$ cat src/rtl/cu_pkg.sv
// Shared definitions for the fetch buffer and the compute unit.
// Instruction layout: OPC[15:12] TGT[11:8] SRC0[7:4] SRC1[3:0].
package cu_pkg;

   localparam int unsigned INSTR_W = 16;
   localparam int unsigned BYTE_W  = 8;

   localparam logic [3:0] OP_NOP  = 4'h0;
   localparam logic [3:0] OP_LOAD = 4'h1;
   localparam logic [3:0] OP_ADD  = 4'h2;
   localparam logic [3:0] OP_SUB  = 4'h3;
   localparam logic [3:0] OP_AND  = 4'h4;
   localparam logic [3:0] OP_OR   = 4'h5;
   localparam logic [3:0] OP_NOT  = 4'h6;
   localparam logic [3:0] OP_XOR  = 4'h7;

   localparam int unsigned OPC_MSB  = 15;
   localparam int unsigned OPC_LSB  = 12;
   localparam int unsigned TGT_MSB  = 11;
   localparam int unsigned TGT_LSB  = 8;
   localparam int unsigned SRC0_MSB = 7;
   localparam int unsigned SRC0_LSB = 4;
   localparam int unsigned SRC1_MSB = 3;
   localparam int unsigned SRC1_LSB = 0;

   typedef enum logic {
      PH_HI = 1'b0,
      PH_LO = 1'b1
   } phase_e;

   function automatic logic [3:0] opcode_of(input logic [INSTR_W-1:0] instr);
      return instr[OPC_MSB:OPC_LSB];
   endfunction

endpackage

$ cat src/rtl/instr_fetch_buffer_if.sv
// Host byte stream in, issued instruction stream out.
interface instr_fetch_buffer_if #(
   parameter int unsigned DEPTH = 4
);
   import cu_pkg::*;

   localparam int unsigned CNT_W = $clog2(DEPTH) + 1;

   logic [BYTE_W-1:0]  byte_in;
   logic               byte_valid;
   logic               byte_ready;
   logic               flush;
   logic               issue_hold;
   logic [INSTR_W-1:0] instruction;
   logic               en;
   logic [CNT_W-1:0]   fifo_count;
   logic               phase_lo;

   modport master (
      output byte_in, byte_valid, flush, issue_hold,
      input  byte_ready, instruction, en, fifo_count, phase_lo
   );

   modport slave (
      input  byte_in, byte_valid, flush, issue_hold,
      output byte_ready, instruction, en, fifo_count, phase_lo
   );

endinterface

$ cat src/rtl/sync_fifo.sv
// Single-clock FIFO with registered count and combinational head/full/empty.
module sync_fifo #(
   parameter int unsigned WIDTH = 16,
   parameter int unsigned DEPTH = 4
) (
   input  logic                       clk,
   input  logic                       rst_n,
   input  logic                       i_clr,
   input  logic                       i_push,
   input  logic                       i_pop,
   input  logic [WIDTH-1:0]           i_data,
   output logic [WIDTH-1:0]           o_head_c,
   output logic [$clog2(DEPTH):0]     o_count,
   output logic                       o_full_c,
   output logic                       o_empty_c
);
   localparam int unsigned PTR_W = $clog2(DEPTH);
   localparam int unsigned CNT_W = PTR_W + 1;

   logic [WIDTH-1:0] r_mem [DEPTH];
   logic [PTR_W-1:0] r_wr_ptr;
   logic [PTR_W-1:0] r_rd_ptr;
   logic [CNT_W-1:0] r_count;
   logic             w_push;
   logic             w_pop;

   assign o_full_c  = (r_count == CNT_W'(DEPTH));
   assign o_empty_c = (r_count == '0);
   assign o_head_c  = r_mem[r_rd_ptr];
   assign o_count   = r_count;

   assign w_push = i_push & ~o_full_c;
   assign w_pop  = i_pop & ~o_empty_c;

   // Pointers wrap naturally since DEPTH is a power of two.
   always_ff @(posedge clk or negedge rst_n) begin
      if (!rst_n) begin
         r_wr_ptr <= '0;
         r_rd_ptr <= '0;
         r_count  <= '0;
      end else if (i_clr) begin
         r_wr_ptr <= '0;
         r_rd_ptr <= '0;
         r_count  <= '0;
      end else begin
         if (w_push) r_wr_ptr <= r_wr_ptr + PTR_W'(1);
         if (w_pop)  r_rd_ptr <= r_rd_ptr + PTR_W'(1);
         case ({w_push, w_pop})
            2'b10:   r_count <= r_count + CNT_W'(1);
            2'b01:   r_count <= r_count - CNT_W'(1);
            default: r_count <= r_count;
         endcase
      end
   end

   always_ff @(posedge clk) begin
      if (w_push && !i_clr) r_mem[r_wr_ptr] <= i_data;
   end

endmodule

$ cat src/rtl/instr_fetch_buffer.sv
// Packs host bytes (high first) into 16-bit instructions, buffers them and
// issues at most one per cycle with a single-cycle en strobe.
module instr_fetch_buffer
   import cu_pkg::*;
#(
   parameter int unsigned DEPTH    = 4,
   parameter bit          DROP_NOP = 1'b0
) (
   input  logic                 clk,
   input  logic                 rstn,
   instr_fetch_buffer_if.slave  bus
);
   localparam int unsigned CNT_W = $clog2(DEPTH) + 1;

   phase_e             r_state;
   phase_e             w_state_nxt;
   logic [BYTE_W-1:0]  r_hi;
   logic [INSTR_W-1:0] r_instr;
   logic               r_en;

   logic               w_hi_load;
   logic               w_push;
   logic               w_pop;
   logic               w_xfer;
   logic               w_drop;
   logic               w_full;
   logic               w_empty;
   logic [INSTR_W-1:0] w_word;
   logic [INSTR_W-1:0] w_head;
   logic [CNT_W-1:0]   w_count;

   // Ready depends only on registered occupancy, so a same-edge pop never gates a push.
   assign w_xfer = bus.byte_valid & ~w_full;
   assign w_word = {r_hi, bus.byte_in};
   assign w_drop = DROP_NOP && (opcode_of(w_word) == OP_NOP);
   assign w_pop  = ~bus.flush & ~bus.issue_hold & ~w_empty;

   always_ff @(posedge clk or negedge rstn) begin
      if (!rstn) r_state <= PH_HI;
      else       r_state <= w_state_nxt;
   end

   always_comb begin
      w_state_nxt = r_state;
      w_hi_load   = 1'b0;
      w_push      = 1'b0;
      if (bus.flush) begin
         w_state_nxt = PH_HI;
      end else begin
         case (r_state)
            PH_HI: begin
               if (w_xfer) begin
                  w_hi_load   = 1'b1;
                  w_state_nxt = PH_LO;
               end
            end
            PH_LO: begin
               if (w_xfer) begin
                  w_push      = ~w_drop;
                  w_state_nxt = PH_HI;
               end
            end
            default: w_state_nxt = PH_HI;
         endcase
      end
   end

   always_ff @(posedge clk or negedge rstn) begin
      if (!rstn)          r_hi <= '0;
      else if (bus.flush) r_hi <= '0;
      else if (w_hi_load) r_hi <= bus.byte_in;
   end

   // Issue stage; instruction holds across idle and flush cycles.
   always_ff @(posedge clk or negedge rstn) begin
      if (!rstn) begin
         r_en    <= 1'b0;
         r_instr <= '0;
      end else begin
         r_en <= w_pop;
         if (w_pop) r_instr <= w_head;
      end
   end

   sync_fifo #(
      .WIDTH (INSTR_W),
      .DEPTH (DEPTH)
   ) u_fifo (
      .clk       (clk),
      .rst_n     (rstn),
      .i_clr     (bus.flush),
      .i_push    (w_push),
      .i_pop     (w_pop),
      .i_data    (w_word),
      .o_head_c  (w_head),
      .o_count   (w_count),
      .o_full_c  (w_full),
      .o_empty_c (w_empty)
   );

   assign bus.byte_ready  = ~w_full;
   assign bus.instruction = r_instr;
   assign bus.en          = r_en;
   assign bus.fifo_count  = w_count;
   assign bus.phase_lo    = (r_state == PH_LO);

endmodule

$ cat src/flat_wrapper.sv
// flat-port wrapper written by rule: the top's interface ports become plain ports
module instr_fetch_buffer_flat import cu_pkg::*;
#(
   parameter int unsigned DEPTH    = 4,
   parameter bit          DROP_NOP = 1'b0
)
  (clk, rstn, bus_byte_in, bus_byte_valid, bus_flush, bus_issue_hold, bus_byte_ready, bus_instruction, bus_en, bus_fifo_count, bus_phase_lo);
  instr_fetch_buffer_if #(.DEPTH(DEPTH)) bus_i ();
  input  logic clk;
  input  logic rstn;
  input wire logic [$bits(bus_i.byte_in)-1:0] bus_byte_in;
  input wire logic [$bits(bus_i.byte_valid)-1:0] bus_byte_valid;
  input wire logic [$bits(bus_i.flush)-1:0] bus_flush;
  input wire logic [$bits(bus_i.issue_hold)-1:0] bus_issue_hold;
  output wire logic [$bits(bus_i.byte_ready)-1:0] bus_byte_ready;
  output wire logic [$bits(bus_i.instruction)-1:0] bus_instruction;
  output wire logic [$bits(bus_i.en)-1:0] bus_en;
  output wire logic [$bits(bus_i.fifo_count)-1:0] bus_fifo_count;
  output wire logic [$bits(bus_i.phase_lo)-1:0] bus_phase_lo;
  assign bus_i.byte_in = bus_byte_in;
  assign bus_i.byte_valid = bus_byte_valid;
  assign bus_i.flush = bus_flush;
  assign bus_i.issue_hold = bus_issue_hold;
  assign bus_byte_ready = bus_i.byte_ready;
  assign bus_instruction = bus_i.instruction;
  assign bus_en = bus_i.en;
  assign bus_fifo_count = bus_i.fifo_count;
  assign bus_phase_lo = bus_i.phase_lo;
  instr_fetch_buffer #(.DEPTH(DEPTH), .DROP_NOP(DROP_NOP)) u_core (.clk(clk), .rstn(rstn), .bus(bus_i));
endmodule
$ cat config.mk
export PLATFORM = asap7
export DESIGN_NAME = instr_fetch_buffer_flat
export DESIGN_NICKNAME = d
export VERILOG_FILES = /design/src/rtl/cu_pkg.sv /design/src/rtl/instr_fetch_buffer_if.sv /design/src/rtl/sync_fifo.sv /design/src/rtl/instr_fetch_buffer.sv /design/src/flat_wrapper.sv
export SDC_FILE = /design/constraint.sdc
export NUM_CORES = 1
export LEC_CHECK = 0
export BUFFER_PORTS_ARGS = -buffer_cell BUFx2_ASAP7_75t_R
export CELL_PAD_IN_SITES_DETAIL_PLACEMENT = 2
export CELL_PAD_IN_SITES_GLOBAL_PLACEMENT = 2
export CORE_MARGIN = 1.5
export CORE_UTILIZATION = 44
export CORNER = TC
export CTS_BUF_LIST = BUFx16f_ASAP7_75t_R
export DETAILED_ROUTE_END_ITERATION = 6
export PLACE_DENSITY_LB_ADDON = 0.1
export REMOVE_ABC_BUFFERS = 1
export SYNTH_ARGS = -nofsm -noshare
export SYNTH_HDL_FRONTEND = slang
export SYNTH_SLANG_ARGS = --single-unit
$ cat constraint.sdc
# times in ps, capacitances in fF
create_clock -name clk -period 800 [get_ports clk]
set_input_delay 40 -clock clk [delete_from_list [all_inputs] [get_ports clk]]
set_output_delay 40 -clock clk [all_outputs]
set_load 5 [all_outputs]
==> flow_summary.ini, run 1 <==
[place]
port_buffers = 34
dp_hpwl_um = 920
place_inst = 619
globalplace.congestion = 0.505

[drt]
ant_nets = 0
drt-wirelength-per-cell_um = 2.45
routed_wirelength_um = 1560
vias_per_cell = 7.49
vias = 4758
dr.pass1.iters = 3
detail_route.iter0.violations = 102
remaining_drc_errors = 0

[global_routing]
grt_pass1_wl_um = 2430
groute.usage.overall_pct = 8.33
grt_pass1_vias = 4634
grt_max_degree = 54
gr-total-overflow = 0

[logic_synthesis]
synth_top_area_share_pct = 27.9
synthAdderAreaFrac_pct = 0
yosysWarningCount = 1
ys_top_cells_by_count = 82 x INVx1, 64 x DFFHQNx1, 49 x AND4x1, 37 x OA21x2
ys.flop_type = DFFHQNx1
synth_cells = 501
synth_xor_area_share_pct = 0.719
synth.distinct_cells = 30
synth_area_um2 = 66.9
avgSynthCellArea_um2 = 0.134
yosysTopAreaCell = DFFHQNx1
ys_ff_latch = 97
yosysMostFrequentCell = INVx1
yosys.area_share.simple_pct = 19.8
synthTopCellsByArea = DFFHQNx1 28%, DFFASRHQNx1 19%, AND4x1 7.5%
ys_seq_area_share_pct = 46.6
async_reset_ff_share_pct = 34.0
synth_compound_area_share_pct = 22.3
synth_comb_area_leader = compound AO/OA/AOI/OAI gates

[cts]
cts_made_buffers = 9
cts_setup_buffers = 0
cts_max_level = 3
insertion_delay_ps = 49
cts-root-buf = BUFx16f
cts_sinks = 97
cts_buffer_depth = 2
post_cts_resized = 0
cts_tree = built
holdBufCountCts = 0
path_clk_slew_ps = 13

[cells_and_area]
final_core_util_pct = 49.2
stdcell_count = 635
nets = 553
drive_gt1_share_pct = 25.3
antenna_cells = 0
syn_to_final_growth_pct = 9.93
fillers = 1004

[critical_path]
crit-reg2reg-capture = u_core.u_fifo.r_mem[3][10]
critPathBufInv = 0
critPathTopFamily = compound AO/OA/AOI/OAI gates
cp-end-kind = flop
path_depth = 4
rr_startpoint = u_core.u_fifo.o_count[0]
max_stage_delay_ps = 110
crit_arrival_ps = 407
setup.worst_path.start = u_core.u_fifo.o_count[0]
rr_worst_depth = 4
crit_type = reg -> reg
crit_fanout = 53
startpoint_type = flop
worst_ep_required_time_ps = 835
worst_path_max_delay_cell = OA211x2
rrSetupSlack_ps = 428
crit_chain = NAND2x1 > OA211x2 > AND3x2 > OA21x2

[outcome]
outcome = finished clean

[job]
cap_violations = 0

[pwr]
p_seq_share_pct = 44.7
switching_share_pct = 30.5
intPower_w = 0.000318
power_density_mw_per_mm2 = 6220
peakVddDrop_v = 0.00166
comb_power_share_pct = 25.6
leakagePower_nw = 59.7
power.switching_w = 0.000140
power_frac_clock_pct = 29.7

[timing]
hold_viol = 0
tightest_slew_ps = 204
finClkSkew_ps = 4.23
rsz0062_at_grt = false
post-route-min-period_ps = 372
tns_ps = 0
period_share_pct = 46.5
slew_headroom_pct = 36.4
fmax_mhz = 2690
finalMaxSlewViolations = 0
setup_viol = 0

[floorplan]
core-area_um2 = 150
start_util_pct = 44.7
die_x_um = 15.3
die_area_um2 = 235
num_rows = 45
fp.dieH_um = 15.3
io_pins = 35

[hold_path]
holdPathStages = 2
hp-start = bus_byte_in[6]
hp-class = in -> reg
min_to = u_core.r_hi[6]
[worst max path at each step]
stage                                            end
after floorplan           u_core.u_fifo.r_mem[0][10]
after detailed placement   u_core.u_fifo.r_mem[3][5]
final                     u_core.u_fifo.r_mem[3][10]
after global routing      u_core.u_fifo.r_mem[3][10]
after CTS                  u_core.u_fifo.r_mem[3][7]
after global placement    u_core.u_fifo.r_mem[3][10]
[layout by cell type (no fill, tap or decap), types with 4 or more instances in the layout]
cell          n
AND4x1       49
AOI21x1      27
BUFx2        34
DFFASRHQNx1  33
AND3x1        6
OR3x1        21
DFFHQNx1     64
AO22x1        8
INVx1        84
BUFx16f       9
NAND2x1      35
OA211x2      35
INVx2         6
TIEHIx1      33
AO21x1       25
OR4x1        18
NOR2x1        4
OA21x2       37
[cell families (layout without fill, tap and decap cells)]
group	count (synthesis)	after routing
xor gates and xnor gates	3	3
other	1	33
AOI/OAI and AO/OA	136	136
and+or+nand+nor	139	139
DFF	97	97
buffers and inverters	125	137
[registers in the layout (all words and copies together), names as in the netlist]
name and flops:
u_core.u_fifo.r_wr_ptr 2, u_core.bus.instruction 16, u_core.bus.en 1, u_core.u_fifo.r_rd_ptr 2, u_core.u_fifo.r_mem 64, u_core.bus.phase_lo 1, u_core.r_hi 8, u_core.u_fifo.o_count 3
[final cells by class]
cell class              count  area [um^2]  share of cell area (%)
clock buffers               9         2.89                    3.92
clock inverters             7        0.394                   0.535
inverters                  84         3.70                    5.03
multi-input cells         278         28.6                    38.9
flip-flops and latches     97         31.2                    42.4
well taps                  90         2.62                    3.57
tie cells                  33         1.44                    1.96
repair buffers             37         2.74                    3.72
[metal layers]
| layer | share of wire [%] | track usage (%) | wire, um |
|---|---|---|---|
| M2 | 42 | 18.8 | 649 |
| M3 | 51 | 17.5 | 795 |
| M4 | 5.1 | 1.72 | 80 |
| M5 | 2.1 | 2.28 | 33 |
| M6 | 0 | 0 | 0 |
| M7 | 0 | 0 | 0 |
[metrics by stage]
| step | cell area (um^2) | total power [W] | hold slack [ps] | setup slack [ps] |
|---|---|---|---|---|
| finish | 73.6 | 0.000457 | 22.6 | 428 |
| global route | 73.6 | 0.000471 | 21.6 | 427 |
| CTS | 73.6 | 0.000460 | 20.6 | 438 |
| detailed placement | 70.3 | 0.000326 | 53.4 | 435 |
| global placement | 70.3 | 0.000323 | 52.9 | 444 |
| floorplan | 64.9 | 0.000297 | 18.8 | 367 |
[power groups by stage]
stage | registers [W] | logic, W | clock network, W
final | 0.000205 | 0.000117 | 0.000136
after global routing | 0.000206 | 0.000124 | 0.000141
after CTS | 0.000205 | 0.000118 | 0.000137
after detailed placement | 0.000208 | 0.000118 | 0
after global placement | 0.000207 | 0.000116 | 0
after floorplan | 0.000207 | 0.0000899 | 0
(Power assumes the default switching activity.)
==> inputs of run 2 (changes only) <==
Settings changed: ABC_AREA from default to 1, CORE_UTILIZATION 44 to 37.
Clock period 800 ps to 320 ps, I/O delays scaled along.
==> run 2 against run 1 <==
Net effect:
- die area up 8.6%
- synthesized cell count down 11%
- clock skew down 0.31 ps
- power rose to 3.1 times the previous value
- sequential power rose to 2.8 times the previous value
- final area down 2.3%
==> flow_summary.ini, run 2 <==
[critical_path]
worst_path_max_delay_cell = DFFASRHQNx1
worst_ep_required_time_ps = 359
critPathTopFamily = simple AND/OR/NAND/NOR gates
cp-end-kind = flop
rrSetupSlack_ps = 31
startpoint_type = flop
crit_fanout = 32
max_stage_delay_ps = 67
crit_arrival_ps = 328
critPathBufInv = 1
crit_chain = INVx2 > AOI21x1 > NAND2x2 > NOR2x2 > AND2x4 > NAND2x1 > OAI21x1
crit_type = reg -> reg

[timing]
period_share_pct = 90.2
tightest_slew_ps = 167
finalMaxSlewViolations = 0
setup_viol = 0
post-route-min-period_ps = 289
fmax_mhz = 3470
finClkSkew_ps = 3.92
tns_ps = 0
hold_viol = 0
slew_headroom_pct = 47.8
rsz0062_at_grt = false

[logic_synthesis]
ys_top_cells_by_count = 116 x AO21x1, 64 x DFFHQNx1, 47 x INVx1, 45 x NOR2x1, 39 x OAI21x1
async_reset_ff_share_pct = 34.0
synth_cells = 447
synth_top_area_share_pct = 29.9
avgSynthCellArea_um2 = 0.139
yosysWarningCount = 1
synthTopCellsByArea = DFFHQNx1 30%, DFFASRHQNx1 20%, AO21x1 16%
ys_ff_latch = 97
yosysTopAreaCell = DFFHQNx1
yosysMostFrequentCell = AO21x1
synth_area_um2 = 62.3
synth.distinct_cells = 24
ys_seq_area_share_pct = 50.0
ys.flop_type = DFFHQNx1

[hold_path]
hp-class = in -> reg

[drt]
remaining_drc_errors = 0
routed_wirelength_um = 1350
drt-wirelength-per-cell_um = 2.16
ant_nets = 0
dr.pass1.iters = 2
vias_per_cell = 6.57
detail_route.iter0.violations = 88
vias = 4102

[cells_and_area]
nets = 538
drive_gt1_share_pct = 19.8
final_common_cell = AO21x1
antenna_cells = 0
regMostFlops = u_core.u_fifo.r_mem
largest_reg_flops = 64
layout_common_cells = 116 x AO21x1, 64 x DFFHQNx1, 48 x INVx1
syn_to_final_growth_pct = 15.3

[cts]
cts_setup_buffers = 0
cts_max_level = 3
cts_buffer_depth = 2
cts-root-buf = BUFx16f
cts_tree = built
cts_made_buffers = 9
insertion_delay_ps = 49
cts_sinks = 97
path_clk_slew_ps = 12

[floorplan]
io_pins = 35
die_area_um2 = 255
num_rows = 47
core-area_um2 = 164
fp.dieH_um = 16.0
die_x_um = 16.0
start_util_pct = 37.9

[outcome]
outcome = finished clean

[place]
port_buffers = 34
globalplace.congestion = 0.513
dp_hpwl_um = 905

[global_routing]
grt_pass1_vias = 4095
grt_max_degree = 34
gr-total-overflow = 0
groute.usage.overall_pct = 6.62
grt_pass1_wl_um = 2160

[job]
cap_violations = 0

[pwr]
peakVddDrop_v = 0.00370
finalPower_w = 0.00141
power_density_mw_per_mm2 = 19600
leakagePower_nw = 58.1
[run 2: changes by cell type after synthesis, sizes merged, moves of 5 or more]
cell and delta:
AND4 -46, BUF -17, OA211 -35, AOI21 -24, OAI21 +39, AO21 +98
OR4 -18, OR3 -22, OA21 -27, NOR2 +42, INV -36, NAND2 -5
[run 2: per-layer routing]
layer	routed length, um	part of all wire (%)	track usage [%]
M2	600	44	15.3
M3	668	49	13.2
M4	47	3.5	1.48
M5	34	2.5	2.15
M6	0	0	0
M7	0	0	0
[run 2: worst paths after layout]
check,depth (start not counted),to,start
min in group asynchronous,2,u_core.bus.instruction[2],rstn
setup reg to reg,7,u_core.u_fifo.r_mem[3][1],u_core.u_fifo.o_count[2]
setup / recovery,7,u_core.u_fifo.r_mem[3][1],u_core.u_fifo.o_count[2]
max in group asynchronous,2,u_core.u_fifo.o_count[2],rstn
hold reg to reg,1,u_core.u_fifo.r_mem[3][3],u_core.u_fifo.r_mem[3][3]
hold / removal,3,u_core.bus.phase_lo,bus_byte_valid
[run 2: area by class of cell]
cell class              instances  area, um^2
tie cells                      33        1.44
inverters                      48        2.11
clock inverters                 7       0.481
repair buffers                 59        4.59
multi-input cells             277        26.5
fillers                       990        92.6
well taps                      94        2.74
clock buffers                   9        2.89
flip-flops and latches         97        31.2
[run 2: what timing repair did]
item                                   in CTS  in global routing
resized for setup                           0                  0
endpoints found under the hold margin      33                  0
hold buffers                                9                  0
[run 2: worst reg2reg max path, stage delays in order, from the launching register on]
cell and delay, ps:
DFFASRHQNx1 67, INVx2 27, AOI21x1 31, NAND2x2 25
NOR2x2 24, AND2x4 52, NAND2x1 38, OAI21x1 15
[run 2: stage by stage]
step	utilization (%)	hold slack [ps]	setup slack [ps]	area, um^2	std cells
2_1_floorplan	-	-5.16	-61.5	61.2	455
3_3_place_gp	41.3	48.1	44.2	67.9	599
3_5_place_dp	41.3	48.2	39.0	67.9	599
4_1_cts	43.7	2.35	35.0	71.9	624
5_1_grt	43.7	2.46	18.6	71.9	624
6_report	43.7	4.68	31.5	71.9	624
[run 2: cell families after synthesis]
logic type / count (synthesis) / share of synthesized area (%)
buffers and inverters: 72 / 7.48
AO/OA/AOI/OAI: 185 / 28.9
other: 1 / 0.0702
AND/OR/NAND/NOR: 92 / 13.5
flip-flops: 97 / 50.0
[run 2: report_power, final]
part	switching, W	internal (W)	leakage (nW)
Sequential	0.0000692	0.000511	19.4
Combinational	0.000265	0.000221	33.6
Clock	0.000145	0.000200	5.09
==> inputs of run 3 (changes only) <==
Settings changed: CORE_MARGIN 1.5 to 2, CORE_UTILIZATION 37 to 38, CTS_BUF_LIST BUFx16f_ASAP7_75t_R to BUFx4_ASAP7_75t_R BUFx8_ASAP7_75t_R.
==> run 3 against run 2 <==
Net effect:
- first-iteration DRC count is 43% lower
- count of clock-buffer cells in the layout is 4 higher
- die area is 11% higher
- maximum frequency down 1.1%
- combinational power up 0.8%
- via count increased by 2.0%
- cell count rose by 3.0%
- clock power is 41% lower
==> flow_summary.ini, run 3 (synthesis gave the netlist of run 2 again) <==
[drt]
vias = 4182
vias_per_cell = 6.50
detail_route.iter0.violations = 50
ant_nets = 0
routed_wirelength_um = 1380
wl_m2_um = 586
remaining_drc_errors = 0
wl_m3_um = 672
drt-wirelength-per-cell_um = 2.15
m4_length_um = 83
dr.pass1.iters = 2

[cells_and_area]
drive_gt1_share_pct = 23.0
antenna_cells = 0
syn_to_final_growth_pct = 15.0
layout_common_cells = 116 x AO21x1, 64 x DFFHQNx1, 62 x BUFx2
regMostFlops = u_core.u_fifo.r_mem
fillers = 1035
stdcell_count = 643
largest_reg_flops = 64
final_core_util_pct = 45.3
nets = 560
final_common_cell = AO21x1

[floorplan]
num_rows = 46
die_area_um2 = 283
core-area_um2 = 158
io_pins = 35
die_x_um = 16.8
start_util_pct = 39.4
fp.dieH_um = 16.8

[cts]
cts_sinks = 97
cts_made_buffers = 9
insertion_delay_ps = 68
cts_tree = built
cts-root-buf = BUFx4
cts_setup_buffers = 0
cts_buffer_depth = 2
cts_max_level = 3
holdBufCountCts = 24
post_cts_resized = 0
path_clk_slew_ps = 28

[pwr]
peakVddDrop_v = 0.00310
power_density_mw_per_mm2 = 17700
leakagePower_nw = 56.6

[hold_path]
hp-class = in -> async

[global_routing]
grt_pass1_wl_um = 2210
groute.usage.overall_pct = 6.17
grt_pass1_vias = 4233
gr-total-overflow = 0
grt_max_degree = 34

[timing]
finClkSkew_ps = 5.45
rsz0062_at_grt = false
finalMaxSlewViolations = 0
period_share_pct = 91.2
post-route-min-period_ps = 292
hold_viol = 0
tns_ps = 0
setup_viol = 0
tightest_slew_ps = 163
fmax_mhz = 3430
slew_headroom_pct = 49.1

[place]
port_buffers = 34
globalplace.congestion = 0.523
dp_hpwl_um = 917
place_inst = 600

[critical_path]
critPathBufInv = 1
crit-reg2reg-capture = u_core.u_fifo.r_mem[3][3]
startpoint_type = flop
worst_ep_required_time_ps = 381
crit_type = reg -> reg
crit_chain = INVx2 > AOI21x1 > NAND2x2 > NOR2x2 > AND2x4 > NAND2x1 > OAI21x1
rr_startpoint = u_core.u_fifo.o_count[2]
cp-end-kind = flop
crit_fanout = 32
worst_path_max_delay_cell = DFFASRHQNx1
rr_worst_depth = 7
max_stage_delay_ps = 71
critPathTopFamily = simple AND/OR/NAND/NOR gates
crit_arrival_ps = 352
rrSetupSlack_ps = 28

[job]
cap_violations = 0

[outcome]
outcome = finished clean
==> run 3: cell count changes in the layout (fill, tap and decap cells not counted) <==
| cell | change |
|---|---|
| BUFx4 | +11 |
| BUFx16f | -9 |
| BUFx6f | -1 |
| BUFx8 | +2 |
| BUFx2 | +19 |
| BUFx3 | +4 |
| INVx2 | -1 |
| INVx3 | -3 |
| INVx1 | -1 |
==> run 3: worst max-delay path by stage <==
stage | from | endpoint | slack, ps | cells after the start
final | u_core.u_fifo.o_count[2] | u_core.u_fifo.r_mem[3][3] | 28 | 7
after global routing | u_core.u_fifo.o_count[2] | u_core.u_fifo.r_mem[3][3] | 16 | 7
after CTS | u_core.u_fifo.o_count[0] | u_core.u_fifo.r_mem[3][10] | 33 | 7
after detailed placement | u_core.u_fifo.o_count[0] | u_core.u_fifo.r_mem[3][10] | 36 | 7
after global placement | u_core.u_fifo.o_count[0] | u_core.u_fifo.r_mem[3][14] | 46 | 7
after floorplan | u_core.u_fifo.r_rd_ptr[0] | u_core.bus.instruction[0] | -61 | 5
==> run 3: where the power goes <==
part / leakage (nW) / switching (W) / internal, W / total [W]
Sequential: 19.4 / 0.0000694 / 0.000505 / 0.000574
Clock: 1.97 / 0.000119 / 0.0000855 / 0.000204
Combinational: 35.2 / 0.000265 / 0.000225 / 0.000490
==> run 3: worst register-to-register path, stage by stage (launching register included) <==
cell and delay [ps]:
DFFASRHQNx1 71, INVx2 27, AOI21x1 31, NAND2x2 25
NOR2x2 25, AND2x4 51, NAND2x1 42, OAI21x1 15
==> run 3: layer usage <==
metal | up-vias | part of all wire, % | GRT usage [%]
M1 | 1644 | - | -
M7 | - | 0 | 0
M3 | 131 | 49 | 12.3
M2 | 2371 | 42 | 13.9
M5 | 0 | 2.6 | 1.96
M6 | 0 | 0 | 0
M4 | 36 | 6.0 | 1.83
==> run 3: area by class of cell <==
cell class                 count  area [um^2]  share of cell area (%)
tap                           92         2.68                    3.74
clock inverter                 2        0.160                   0.224
clock buffer                  13         1.47                    2.05
timing repair buffer          81         6.18                    8.62
sequential                    97         31.2                    43.5
tie                           33         1.44                    2.01
inverter                      48         2.11                    2.95
multi-input combinational    277         26.5                    36.9
==> run 3: metrics by stage <==
| stage | power [W] | instance area [um^2] | setup slack, ps | hold slack, ps |
|---|---|---|---|---|
| after floorplan | 0.000963 | 61.2 | -61.5 | -5.16 |
| after global placement | 0.00107 | 68.0 | 45.5 | 48.2 |
| after detailed placement | 0.00108 | 68.0 | 36.3 | 48.4 |
| after CTS | 0.00128 | 71.4 | 33.3 | 0.286 |
| after global routing | 0.00132 | 71.7 | 16.4 | 4.67 |
| final | 0.00127 | 71.7 | 28.2 | 6.42 |
